===== config.mk =====
export PLATFORM = ihp-sg13g2
export DESIGN_NAME = id_ex_stage
export DESIGN_NICKNAME = d
export VERILOG_FILES = /design/src/rtl/id_ex_stage.sv
export SDC_FILE = /design/constraint.sdc
export NUM_CORES = 1
export LEC_CHECK = 0
export BUFFER_PORTS_ARGS = -buffer_cell sg13g2_buf_1
export CAP_MARGIN = 0
export CORE_UTILIZATION = 49
export CTS_CLUSTER_DIAMETER = 30
export DETAILED_ROUTE_END_ITERATION = 16
export PLACE_DENSITY = 0.93
export SYNTH_ARGS = -nofsm -noshare
export SYNTH_HDL_FRONTEND = slang
export SYNTH_SLANG_ARGS = --single-unit

===== constraint.sdc =====
create_clock -name clk -period 1.5 [get_ports clk]
set_input_delay 0.075 -clock clk [delete_from_list [all_inputs] [get_ports clk]]
set_output_delay 0.075 -clock clk [all_outputs]
set_load 0.03 [all_outputs]

===== src/rtl/id_ex_stage.sv =====
// ----------------------------------------------------------------------------
// id_ex_stage
//   ID/EX pipeline register with EX-side operand forwarding for the 5-stage
//   MIPS pipeline. Captures the decoded ID-stage operands and controls every
//   cycle. Drives the ALU operand and control inputs with forwarded values.
//   Detects load-use hazards, stalls IF/ID and inserts a bubble into EX.
//
//   Optional feature: define ID_EX_PERF_EN to build the bubble and forwarding
//   performance counters. When it is undefined, no counter flops are built
//   and both counter outputs are tied to 0.
//
// Ports
//   clk, rst_n                      clock, asynchronous active-low reset
//   id_valid                        ID slot holds a real instruction
//   id_rs, id_rt, id_rd             decoded register indices
//   id_rd1, id_rd2, id_imm          register-file data, sign-extended immediate
//   id_alu_ctrl, id_alu_src,
//   id_reg_dst                      ALU op, b-operand select, destination select
//   id_reg_write, id_mem_read,
//   id_mem_write, id_mem_to_reg     write-back / memory controls
//   flush                           branch/jump taken: kill the ID slot
//   mem_reg_write, mem_rd,
//   mem_fwd_data                    EX/MEM forwarding source
//   wb_reg_write, wb_rd,
//   wb_fwd_data                     MEM/WB forwarding source
//   stall_id                        hold PC and IF/ID (load-use hazard)
//   ula_a, ula_b, ula_control       ALU inputs after forwarding
//   ex_store_data                   forwarded rt value for stores
//   ex_write_reg                    selected destination register
//   ex_valid, ex_reg_write, ex_mem_read,
//   ex_mem_write, ex_mem_to_reg     registered controls
//   perf_bubbles, perf_fwd          performance counters
// ----------------------------------------------------------------------------
module id_ex_stage #(
   parameter int DW     = 32,
   parameter int RW     = 5,
   parameter int CTRL_W = 3
) (
   input  logic              clk,
   input  logic              rst_n,
   input  logic              id_valid,
   input  logic [RW-1:0]     id_rs,
   input  logic [RW-1:0]     id_rt,
   input  logic [RW-1:0]     id_rd,
   input  logic [DW-1:0]     id_rd1,
   input  logic [DW-1:0]     id_rd2,
   input  logic [DW-1:0]     id_imm,
   input  logic [CTRL_W-1:0] id_alu_ctrl,
   input  logic              id_alu_src,
   input  logic              id_reg_dst,
   input  logic              id_reg_write,
   input  logic              id_mem_read,
   input  logic              id_mem_write,
   input  logic              id_mem_to_reg,
   input  logic              flush,
   input  logic              mem_reg_write,
   input  logic [RW-1:0]     mem_rd,
   input  logic [DW-1:0]     mem_fwd_data,
   input  logic              wb_reg_write,
   input  logic [RW-1:0]     wb_rd,
   input  logic [DW-1:0]     wb_fwd_data,
   output logic              stall_id,
   output logic [DW-1:0]     ula_a,
   output logic [DW-1:0]     ula_b,
   output logic [CTRL_W-1:0] ula_control,
   output logic [DW-1:0]     ex_store_data,
   output logic [RW-1:0]     ex_write_reg,
   output logic              ex_valid,
   output logic              ex_reg_write,
   output logic              ex_mem_read,
   output logic              ex_mem_write,
   output logic              ex_mem_to_reg,
   output logic [31:0]       perf_bubbles,
   output logic [31:0]       perf_fwd
);

   // A producer matches a source only if it writes a non-zero register.
   function automatic logic fwd_hit(input logic we, input logic [RW-1:0] dst,
                                    input logic [RW-1:0] src);
      return we && (dst != '0) && (dst == src);
   endfunction

   // EX/MEM is the younger producer, so it takes precedence over MEM/WB.
   function automatic logic [DW-1:0] fwd_sel(input logic mem_hit, input logic wb_hit,
                                             input logic [DW-1:0] mem_val,
                                             input logic [DW-1:0] wb_val,
                                             input logic [DW-1:0] rf_val);
      if (mem_hit)     return mem_val;
      else if (wb_hit) return wb_val;
      else             return rf_val;
   endfunction

   // ---- stage p0: ID-side decisions feeding the capture ----
   logic          bubble_p0;
   logic [RW-1:0] dest_p0;

   // ---- stage p1: ID/EX register contents ----
   logic              vld_p1;
   logic              reg_write_p1, mem_read_p1, mem_write_p1, mem_to_reg_p1;
   logic              alu_src_p1;
   logic [RW-1:0]     rs_p1, rt_p1, write_reg_p1;
   logic [DW-1:0]     rd1_p1, rd2_p1, imm_p1;
   logic [CTRL_W-1:0] alu_ctrl_p1;

   logic              mem_hit_a, wb_hit_a, mem_hit_b, wb_hit_b;
   logic [DW-1:0]     fwd_a, fwd_b;

   // Load-use: the load in EX has not produced data yet, so ID must wait.
   // Deliberately independent of flush.
   assign stall_id  = vld_p1 & mem_read_p1 & (rt_p1 != '0) & id_valid &
                      ((rt_p1 == id_rs) | (rt_p1 == id_rt));
   assign bubble_p0 = flush | stall_id;
   assign dest_p0   = id_reg_dst ? id_rd : id_rt;

   always_ff @(posedge clk or negedge rst_n) begin
      if (!rst_n) begin
         vld_p1        <= 1'b0;
         reg_write_p1  <= 1'b0;
         mem_read_p1   <= 1'b0;
         mem_write_p1  <= 1'b0;
         mem_to_reg_p1 <= 1'b0;
         alu_src_p1    <= 1'b0;
         rs_p1         <= '0;
         rt_p1         <= '0;
         write_reg_p1  <= '0;
         rd1_p1        <= '0;
         rd2_p1        <= '0;
         imm_p1        <= '0;
         alu_ctrl_p1   <= '0;
      end else if (bubble_p0) begin
         // Bubble: data fields zeroed as well so rs/rt=0 never forward.
         vld_p1        <= 1'b0;
         reg_write_p1  <= 1'b0;
         mem_read_p1   <= 1'b0;
         mem_write_p1  <= 1'b0;
         mem_to_reg_p1 <= 1'b0;
         alu_src_p1    <= 1'b0;
         rs_p1         <= '0;
         rt_p1         <= '0;
         write_reg_p1  <= '0;
         rd1_p1        <= '0;
         rd2_p1        <= '0;
         imm_p1        <= '0;
         alu_ctrl_p1   <= '0;
      end else begin
         vld_p1        <= id_valid;
         reg_write_p1  <= id_valid & id_reg_write;
         mem_read_p1   <= id_valid & id_mem_read;
         mem_write_p1  <= id_valid & id_mem_write;
         mem_to_reg_p1 <= id_valid & id_mem_to_reg;
         alu_src_p1    <= id_alu_src;
         rs_p1         <= id_rs;
         rt_p1         <= id_rt;
         write_reg_p1  <= dest_p0;
         rd1_p1        <= id_rd1;
         rd2_p1        <= id_rd2;
         imm_p1        <= id_imm;
         alu_ctrl_p1   <= id_alu_ctrl;
      end
   end

   // ---- stage p1: forwarding and operand selection into the ALU ----
   assign mem_hit_a = fwd_hit(mem_reg_write, mem_rd, rs_p1);
   assign wb_hit_a  = fwd_hit(wb_reg_write, wb_rd, rs_p1);
   assign mem_hit_b = fwd_hit(mem_reg_write, mem_rd, rt_p1);
   assign wb_hit_b  = fwd_hit(wb_reg_write, wb_rd, rt_p1);

   assign fwd_a = fwd_sel(mem_hit_a, wb_hit_a, mem_fwd_data, wb_fwd_data, rd1_p1);
   assign fwd_b = fwd_sel(mem_hit_b, wb_hit_b, mem_fwd_data, wb_fwd_data, rd2_p1);

   assign ula_a         = fwd_a;
   assign ula_b         = alu_src_p1 ? imm_p1 : fwd_b;
   assign ula_control   = alu_ctrl_p1;
   assign ex_store_data = fwd_b;
   assign ex_write_reg  = write_reg_p1;
   assign ex_valid      = vld_p1;
   assign ex_reg_write  = reg_write_p1;
   assign ex_mem_read   = mem_read_p1;
   assign ex_mem_write  = mem_write_p1;
   assign ex_mem_to_reg = mem_to_reg_p1;

`ifdef ID_EX_PERF_EN
   logic [31:0] bub_cnt_p1, fwd_cnt_p1;

   // Counters wrap naturally modulo 2^32.
   always_ff @(posedge clk or negedge rst_n) begin
      if (!rst_n) begin
         bub_cnt_p1 <= '0;
         fwd_cnt_p1 <= '0;
      end else begin
         if (bubble_p0)
            bub_cnt_p1 <= bub_cnt_p1 + 32'd1;
         if (vld_p1 && (mem_hit_a || wb_hit_a || mem_hit_b || wb_hit_b))
            fwd_cnt_p1 <= fwd_cnt_p1 + 32'd1;
      end
   end

   assign perf_bubbles = bub_cnt_p1;
   assign perf_fwd     = fwd_cnt_p1;
`else
   assign perf_bubbles = 32'd0;
   assign perf_fwd     = 32'd0;
`endif

endmodule


Word-level counts from Yosys, hierarchy flattened
Cells that the tools add are included.

Register bits after elaboration: 120. Bits of input ports: 200. Output and inout bits: 174. Logic and storage cells: 57.

Eq/ne operators: 6. Multiplexer cells: 19. Bitwise gates (word level): 10. Reduce and logical (&&, ||, !) cells: 9.

Operators by type and width (number): two-way mux 32 bit (8); == test 5 bit (6); two-way mux 5 bit (4); nonzero test 5 bit (3); AND 1 bit (8); logical AND 1 bit (6); two-way mux 1 bit (6); two-way mux 3 bit (1); bitwise OR 1 bit (2).

Depth between registers and ports, before layout
Gate-level depths: netlist of the first run.

Depth in word-level cells: 6. Mapped depth: 9. Depth with buffers taken out: 5.

Worst setup path after synthesis of the first run
Ideal clock, no wire load.

Kind: flip-flop to output port. From: register rt_p1[0]. To: output port ula_b[10]. Arrival: 1.235 ns. Data required time: 1.425 ns. Setup slack: 0.190 ns. Cell stages (with the launch flop): 10. Buffers on the path: 4. Cell sequence: dfrbpq_1 buf_4 xor2_1 a221oi_1 buf_2 nand4_1 buf_4 buf_8 a221oi_1 o21ai_1.

Longest elaborated chain between the ends: 5. Elaborated cells on any way between the ends: 7.

Ends and longest elaborated chain: start, declared (line 101) `logic [RW-1:0] rs_p1, rt_p1, write_reg_p1;`; start signal, assigned (line 153) `rt_p1 <= id_rt;`; == test 5 bit (line 80) `return we && (dst != '0) && (dst == src);`; logical AND 1 bit (line 80); two-way mux 32 bit (line 89) `else if (wb_hit) return wb_val;`; two-way mux 32 bit * (line 88) `if (mem_hit) return mem_val;`; two-way mux 32 bit * (line 172) `assign ula_b = alu_src_p1 ? imm_p1 : fwd_b;`; end, declared (line 64) `output logic [DW-1:0] ula_b,`.

Every way passes the cells marked *; elsewhere a longest branch is shown, timed or not.

Final worst setup path of the first run
From: register rt_p1[1]. To: output port ula_b[28].

Same word-level chain as after synthesis.

==> results of run 1 <==
-- power by group through the flow --
stage / Sequential, uW / Combinational (uW) / Clock [uW]
after floorplan: 4560 / 703 / 0
after global placement: 4550 / 1110 / 0
final: 4540 / 1700 / 4570
after global routing: 4550 / 1780 / 4710
after CTS: 4530 / 1510 / 4460
after detailed placement: 4560 / 1140 / 0
-- routing by layer --
metal / routed length (um) / share of wire / global-route usage
Metal2: 25400 / 0.49 / 0.444
Metal3: 19100 / 0.37 / 0.212
Metal4: 7410 / 0.14 / 0.0351
Metal5: 118 / 0.0023 / 0
-- worst max-delay path: cells and delay by family, from the launching register on --
family	cells	cell delay, ns
compound gates	2	0.28
xor+xnor	1	0.12
buf+inv	5	0.58
flops	1	0.20
simple gates	2	0.30
-- area by class of cell --
class,count,area share
inverters,153,0.0404
repair buffers,589,0.340
multi-input cells,443,0.236
clock inverters,8,0.00211
flip-flops and latches,120,0.286
tie cells,64,0.0225
clock buffers,49,0.0730
-- stage by stage --
| step | area (um^2) | hold slack (ns) |
|---|---|---|
| global placement | 15300 | 0.217 |
| global route | 20600 | 0.0840 |
| detailed placement | 15300 | 0.217 |
| CTS | 20000 | 0.0332 |
| floorplan | 13000 | 0.159 |
| finish | 20600 | 0.0642 |
-- cells by family (layout without fill, tap and decap cells) --
logic type,after synthesis,count (layout),share of synthesized area
compound gates,138,138,0.115
xor+xnor,28,28,0.0324
buf+inv,278,799,0.150
flops,120,120,0.468
mux,64,64,0.0925
other cells,1,64,0.000578
simple gates,213,213,0.142
-- worst max path at each step --
stage / from / endpoint / slack, ns / cells after the start
floorplan: rt_p1[0] / ula_b[10] / 0.19 / 9
global placement: rt_p1[0] / ula_b[15] / 0.004 / 9
detailed placement: rt_p1[0] / ula_b[15] / -0.09 / 9
CTS: rt_p1[0] / ula_b[15] / -0.28 / 9
global route: rt_p1[3] / ula_b[28] / -0.48 / 10
finish: rt_p1[1] / ula_b[28] / -0.44 / 10
-- what timing repair did --
item | 4_1_cts | 5_1_grt
setup buffers | 25 | 21
setup endpoints to repair | 96 | 177
hold buffers | 123 | 0
endpoints found under the hold margin | 119 | 0
pin swaps | 59 | 31
gates resized for setup | 213 | 62
cloned | 0 | 0
-- cells in the mapped netlist --
| master | n |
|---|---|
| tielo | 1 |
| nand4_1 | 4 |
| and2_1 | 3 |
| xor2_1 | 18 |
| nor2b_1 | 2 |
| xnor2_1 | 10 |
| and3_1 | 32 |
| nand2_1 | 34 |
| inv_1 | 153 |
| a21oi_1 | 37 |
| nand2b_1 | 1 |
| nor2_1 | 127 |
| mux2_1 | 64 |
| a22oi_1 | 1 |
| a221oi_1 | 34 |
| or3_1 | 1 |
| o21ai_1 | 66 |
| buf_8 | 3 |
| buf_1 | 90 |
| dfrbpq_1 | 120 |
| nor4_1 | 5 |
| nand3_1 | 1 |
| buf_2 | 26 |
| nor3_1 | 3 |
| buf_4 | 6 |
==> run_results.csv, run 1 <==
group,metric,value,unit
outcome,outcome,"complete, but fails checks",
outcome,violations,"fanout limit, setup timing",
placed_design,gp_congestion,0.625,
power_and_ir_drop,swShare,0.222,
routing,via_count,9023,
placed_design,pre_cts_ws,-0.0922,ns
worst_hold_path,min_to,"ex_mem_to_reg",
final_layout,ff_latch_area,5890,um^2
die,die_w,195,um
die,fp-row-count,41,
power_and_ir_drop,finalPower,10800,uW
grt,grt_pass1_wl,69.4,mm
logic_synthesis,synthCells,842,
timing,period_needed,1.94,ns
critical_path,reg2reg_to,"imm_p1[17]",
power_and_ir_drop,p_per_area,525,nW/um^2
die,ios,374,
clock_network,clk_latency,0.37,ns
die,taps,0,
timing,rsz0062_at_grt,"yes",
die,initial_core_util,0.508,
die,die_h,195,um
final_layout,biggestRegsByFlops,"imm_p1 (32), rd1_p1 (32), rd2_p1 (32)",
clock_network,htree_levels,5,
power_and_ir_drop,p_leak,0.509,uW
worst_hold_path,hold_start,"flush",
timing,tightest_slew,0.335,ns
logic_synthesis,yosys_warnings,1,
flow_run,drv_cap,0,
clock_network,cts_sinks,120,
power_and_ir_drop,p_int,8410,uW
power_and_ir_drop,pwr-share-comb,0.157,
critical_path,r2r-start,"rt_p1[3]",
routing,drtIter0Drc,1088,
logic_synthesis,synth-seq-cells,120,
grt,grt_usage,0.165,
grt,grt-ovfl-total,0,
logic_synthesis,ys_seq_area_frac,0.468,
final_layout,final_cell_mix,"buf_1, inv_1, nor2_1, dlygate4sd3_1, dfrbpq_1",
clock_network,cts_tree,"done",
timing,finalHoldViolations,0,
critical_path,reg2reg_slack,0.02,ns
final_layout,syn_to_final_growth,64.2,%
timing,timing.slew.headroom,0.867,
power_and_ir_drop,p_sw,2400,uW
logic_synthesis,yosys-top-cells-area,"dfrbpq_1, mux2_1, nor2_1",
routing,avgViaCountPerCell,6.33,
grt,grt_pass1_vias,8285,
logic_synthesis,syn_area,12500,um^2
final_layout,finalCoreUtilization,0.834,
timing,final.setup.tns,-28.40,ns
timing,fmax,517,MHz
die,core,24700,um^2
final_layout,drive_gt1_frac,0.178,
final_layout,antenna_cells,0,
critical_path,reg2reg_depth,9,
critical_path,cpMostUsedCell,"buf_2",
routing,avgRoutedWirePerCell,36.5,um
power_and_ir_drop,p_seq_frac,0.420,
placed_design,port-buffer-count,309,
grt,grt_max_degree,17,
power_and_ir_drop,irDropWorstVdd,0.00946,V
logic_synthesis,synth_top_area_share,0.468,
final_layout,multi_input_area,4860,um^2
timing,timing.final.crit_share,1.29,
clock_network,cts_buffers,49,
critical_path,cp.required,1.42,ns
critical_path,start_kind,"flop",
logic_synthesis,synth_area_leader_cell,"dfrbpq_1",
final_layout,instances_no_fill,1426,
critical_path,cpMaxStageDelayCell,"dfrbpq_2",
final_layout,fillerInstances,741,
grt,antenna_found_initial,0,
final_layout,mostFrequentLayoutCell,"buf_1",
critical_path,worstPathArrival,1.86,ns
timing,drv_fanout,1,
timing,setup_viol,96,
timing,final_max_slew_viol_count,0,
critical_path,path_cells,"xnor2_1 -> and2_2 -> nand4_1 -> buf_2 -> buf_8 -> buf_8 -> a221oi_1 -> buf_2 -> o21ai_1 -> buf_2",
final_layout,nNetsFinal,1620,
routing,drc,0,
critical_path,cp-end-kind,"output port",
die,dieArea,38000,um^2
logic_synthesis,syn_area_per_cell,14.9,um^2
logic_synthesis,synth.distinct_cells,25,
clock_network,clockBufferDepth,3,
critical_path,critPathMaxStageDelay,0.20,ns
critical_path,critPathKind,"flop to output port",
clock_network,clkTransAtPathRegs,0.02,ns
routing,dr.pass1.iters,5,
critical_path,cp_max_fo,5,
power_and_ir_drop,clkPwrFrac,0.423,
clock_network,root_buffer,"buf_8",
routing,wirelength,52.0,mm
worst_hold_path,hold_class,"input port to flop",
placed_design,dp.cells,1208,
placed_design,dp_hpwl,30.4,mm
worst_hold_path,worstHoldPathCells,4,
timing,final.setup.worst_slack,-0.435,ns
routing,drt.antenna.violating_nets,0,
timing,fin_skew,0.0224,ns
(Power assumes the default switching activity.)
==> run 2: changes to the inputs <==
--- a/config.mk
+++ b/config.mk
@@ -11,6 +11,7 @@
 export CTS_CLUSTER_DIAMETER = 30
 export DETAILED_ROUTE_END_ITERATION = 16
 export PLACE_DENSITY = 0.93
+export RECOVER_POWER = 25
 export SYNTH_ARGS = -nofsm -noshare
 export SYNTH_HDL_FRONTEND = slang
 export SYNTH_SLANG_ARGS = --single-unit
==> run 2 against run 1 <==
  * The run still ends with fanout limit, setup timing unresolved
  * Register-to-register slack is essentially flat
  * First-iteration DRC count is the same
  * Clock-buffer cell count is the same
  * Global-route usage is the same
  * Non-clock buffer count is the same
  * Largest cell class unchanged
==> run_results.csv, run 2 (same netlist as run 1, synthesis figures left out) <==
group,metric,value,unit
outcome,outcome,"complete, but fails checks",
outcome,violations,"fanout limit, setup timing",
die,taps,0,
timing,final_max_slew_viol_count,0,
critical_path,reg2reg_to,"imm_p1[17]",
worst_hold_path,hold_class,"input port to flop",
timing,drv_fanout,1,
clock_network,clkTransAtPathRegs,0.02,ns
final_layout,final_cell_mix,"buf_1, inv_1, nor2_1, dlygate4sd3_1, dfrbpq_1",
clock_network,cts_buffers,49,
timing,period_needed,1.93,ns
critical_path,critPathKind,"flop to output port",
critical_path,r2r-start,"rt_p1[3]",
timing,setup_viol,96,
worst_hold_path,min_to,"ex_mem_to_reg",
die,die_h,195,um
flow_run,drv_cap,0,
timing,final.setup.tns,-28.38,ns
placed_design,dp_hpwl,30.4,mm
final_layout,biggestRegsByFlops,"imm_p1 (32), rd1_p1 (32), rd2_p1 (32)",
clock_network,clockBufferDepth,3,
worst_hold_path,hold_start,"flush",
die,dieArea,38000,um^2
timing,final.setup.worst_slack,-0.435,ns
critical_path,worstPathArrival,1.86,ns
clock_network,cts_sinks,120,
critical_path,reg2reg_depth,9,
clock_network,cts_tree,"done",
grt,grt_pass1_vias,8285,
worst_hold_path,worstHoldPathCells,4,
clock_network,root_buffer,"buf_8",
routing,drt.antenna.violating_nets,0,
placed_design,place_area,15300,um^2
die,die_w,195,um
timing,timing.slew.headroom,0.867,
die,core,24700,um^2
die,initial_core_util,0.508,
final_layout,fillerInstances,741,
grt,grt_max_degree,17,
grt,grt_pass1_wl,69.4,mm
die,ios,374,
grt,grt-ovfl-total,0,
routing,avgRoutedWirePerCell,36.5,um
timing,fin_skew,0.0224,ns
critical_path,cp-end-kind,"output port",
final_layout,antenna_cells,0,
power_and_ir_drop,irDropWorstVdd,0.00938,V
final_layout,finalCoreUtilization,0.834,
critical_path,start_kind,"flop",
die,fp-row-count,41,
routing,avgViaCountPerCell,6.34,
final_layout,drive_gt1_frac,0.177,
routing,dr.pass1.iters,5,
clock_network,clk_latency,0.37,ns
routing,drc,0,
clock_network,htree_levels,5,
critical_path,path_cells,"xnor2_1 -> and2_2 -> nand4_1 -> buf_2 -> buf_8 -> buf_8 -> a221oi_1 -> buf_2 -> o21ai_1 -> buf_2",
timing,tightest_slew,0.335,ns
final_layout,mostFrequentLayoutCell,"buf_1",
routing,via_count,9034,
critical_path,cp.required,1.42,ns
final_layout,fin_area,20600,um^2
timing,rsz0062_at_grt,"yes",
critical_path,cp_max_fo,5,
placed_design,port-buffer-count,309,
critical_path,critPathMaxStageDelay,0.20,ns
critical_path,cp_top_family,"buffers and inverters",
power_and_ir_drop,p_leak,0.508,uW
routing,wirelength,52.0,mm
critical_path,reg2reg_slack,0.02,ns
final_layout,nNetsFinal,1620,
grt,antenna_found_initial,0,
timing,holdWs,0.0642,ns
routing,drtIter0Drc,1088,
critical_path,cpMostUsedCell,"buf_2",
critical_path,critPathBufInv,5,
timing,timing.final.crit_share,1.29,
timing,fmax,517,MHz
critical_path,cpMaxStageDelayCell,"dfrbpq_2",
timing,finalHoldViolations,0,
final_layout,syn_to_final_growth,64.2,%
power_and_ir_drop,p_per_area,525,nW/um^2
grt,grt_usage,0.165,
power_and_ir_drop,finalPower,10800,uW
placed_design,gp_congestion,0.625,
run 2: changes by cell type in the layout (fill, tap and decap cells not counted):
cell / change
buf_1: +1
buf_2: -1
run 2: where the power goes:
part | total, uW | switching (uW) | internal (uW)
clock network | 4570 | 1390 | 3170
registers | 4540 | 49.3 | 4490
logic | 1700 | 958 | 741
run 2: worst max path at each step:
stage	from	to	cells past startpoint
after global routing	rt_p1[3]	ula_b[28]	10
after floorplan	rt_p1[0]	ula_b[10]	9
after CTS	rt_p1[0]	ula_b[15]	9
after detailed placement	rt_p1[0]	ula_b[15]	9
after global placement	rt_p1[0]	ula_b[15]	9
final	rt_p1[1]	ula_b[28]	10
run 2: worst register-to-register path: cells and delay by family (launching register included):
family	cells	stage delay (ns)
buf+inv	4	0.55
simple gates	4	0.37
compound gates	1	0.25
flops	1	0.20
run 2: routing by layer:
metal | GRT usage | wire length, um | vias to the layer above
Metal2 | 0.444 | 25300 | 4253
Metal4 | 0.0351 | 7500 | 34
Metal3 | 0.212 | 19100 | 925
Metal1 | - | - | 3822
Metal5 | 0 | 136 | -
run 2: area by class of cell:
cell class / count / area [um^2] / share of cell area
timing repair buffer: 589 / 7000 / 0.340
sequential: 120 / 5890 / 0.286
multi-input combinational: 443 / 4860 / 0.236
clock buffer: 49 / 1500 / 0.0730
inverter: 153 / 833 / 0.0404
tie: 64 / 464 / 0.0225
clock inverter: 8 / 43.5 / 0.00211
run 2: stage by stage:
stage	instances	setup WS [ns]
after floorplan	905	0.190
final	1426	-0.435
after CTS	1409	-0.284
after global routing	1426	-0.479
after detailed placement	1208	-0.0922
after global placement	1208	0.00413
run 2: what timing repair did:
item / 4_1_cts / 5_1_grt
hold endpoints to repair: 119 / 0
endpoints found under the setup margin: 96 / 177
pin swaps: 59 / 31
resized for setup: 213 / 62
hold buffers: 123 / 0
setup buffers: 25 / 21
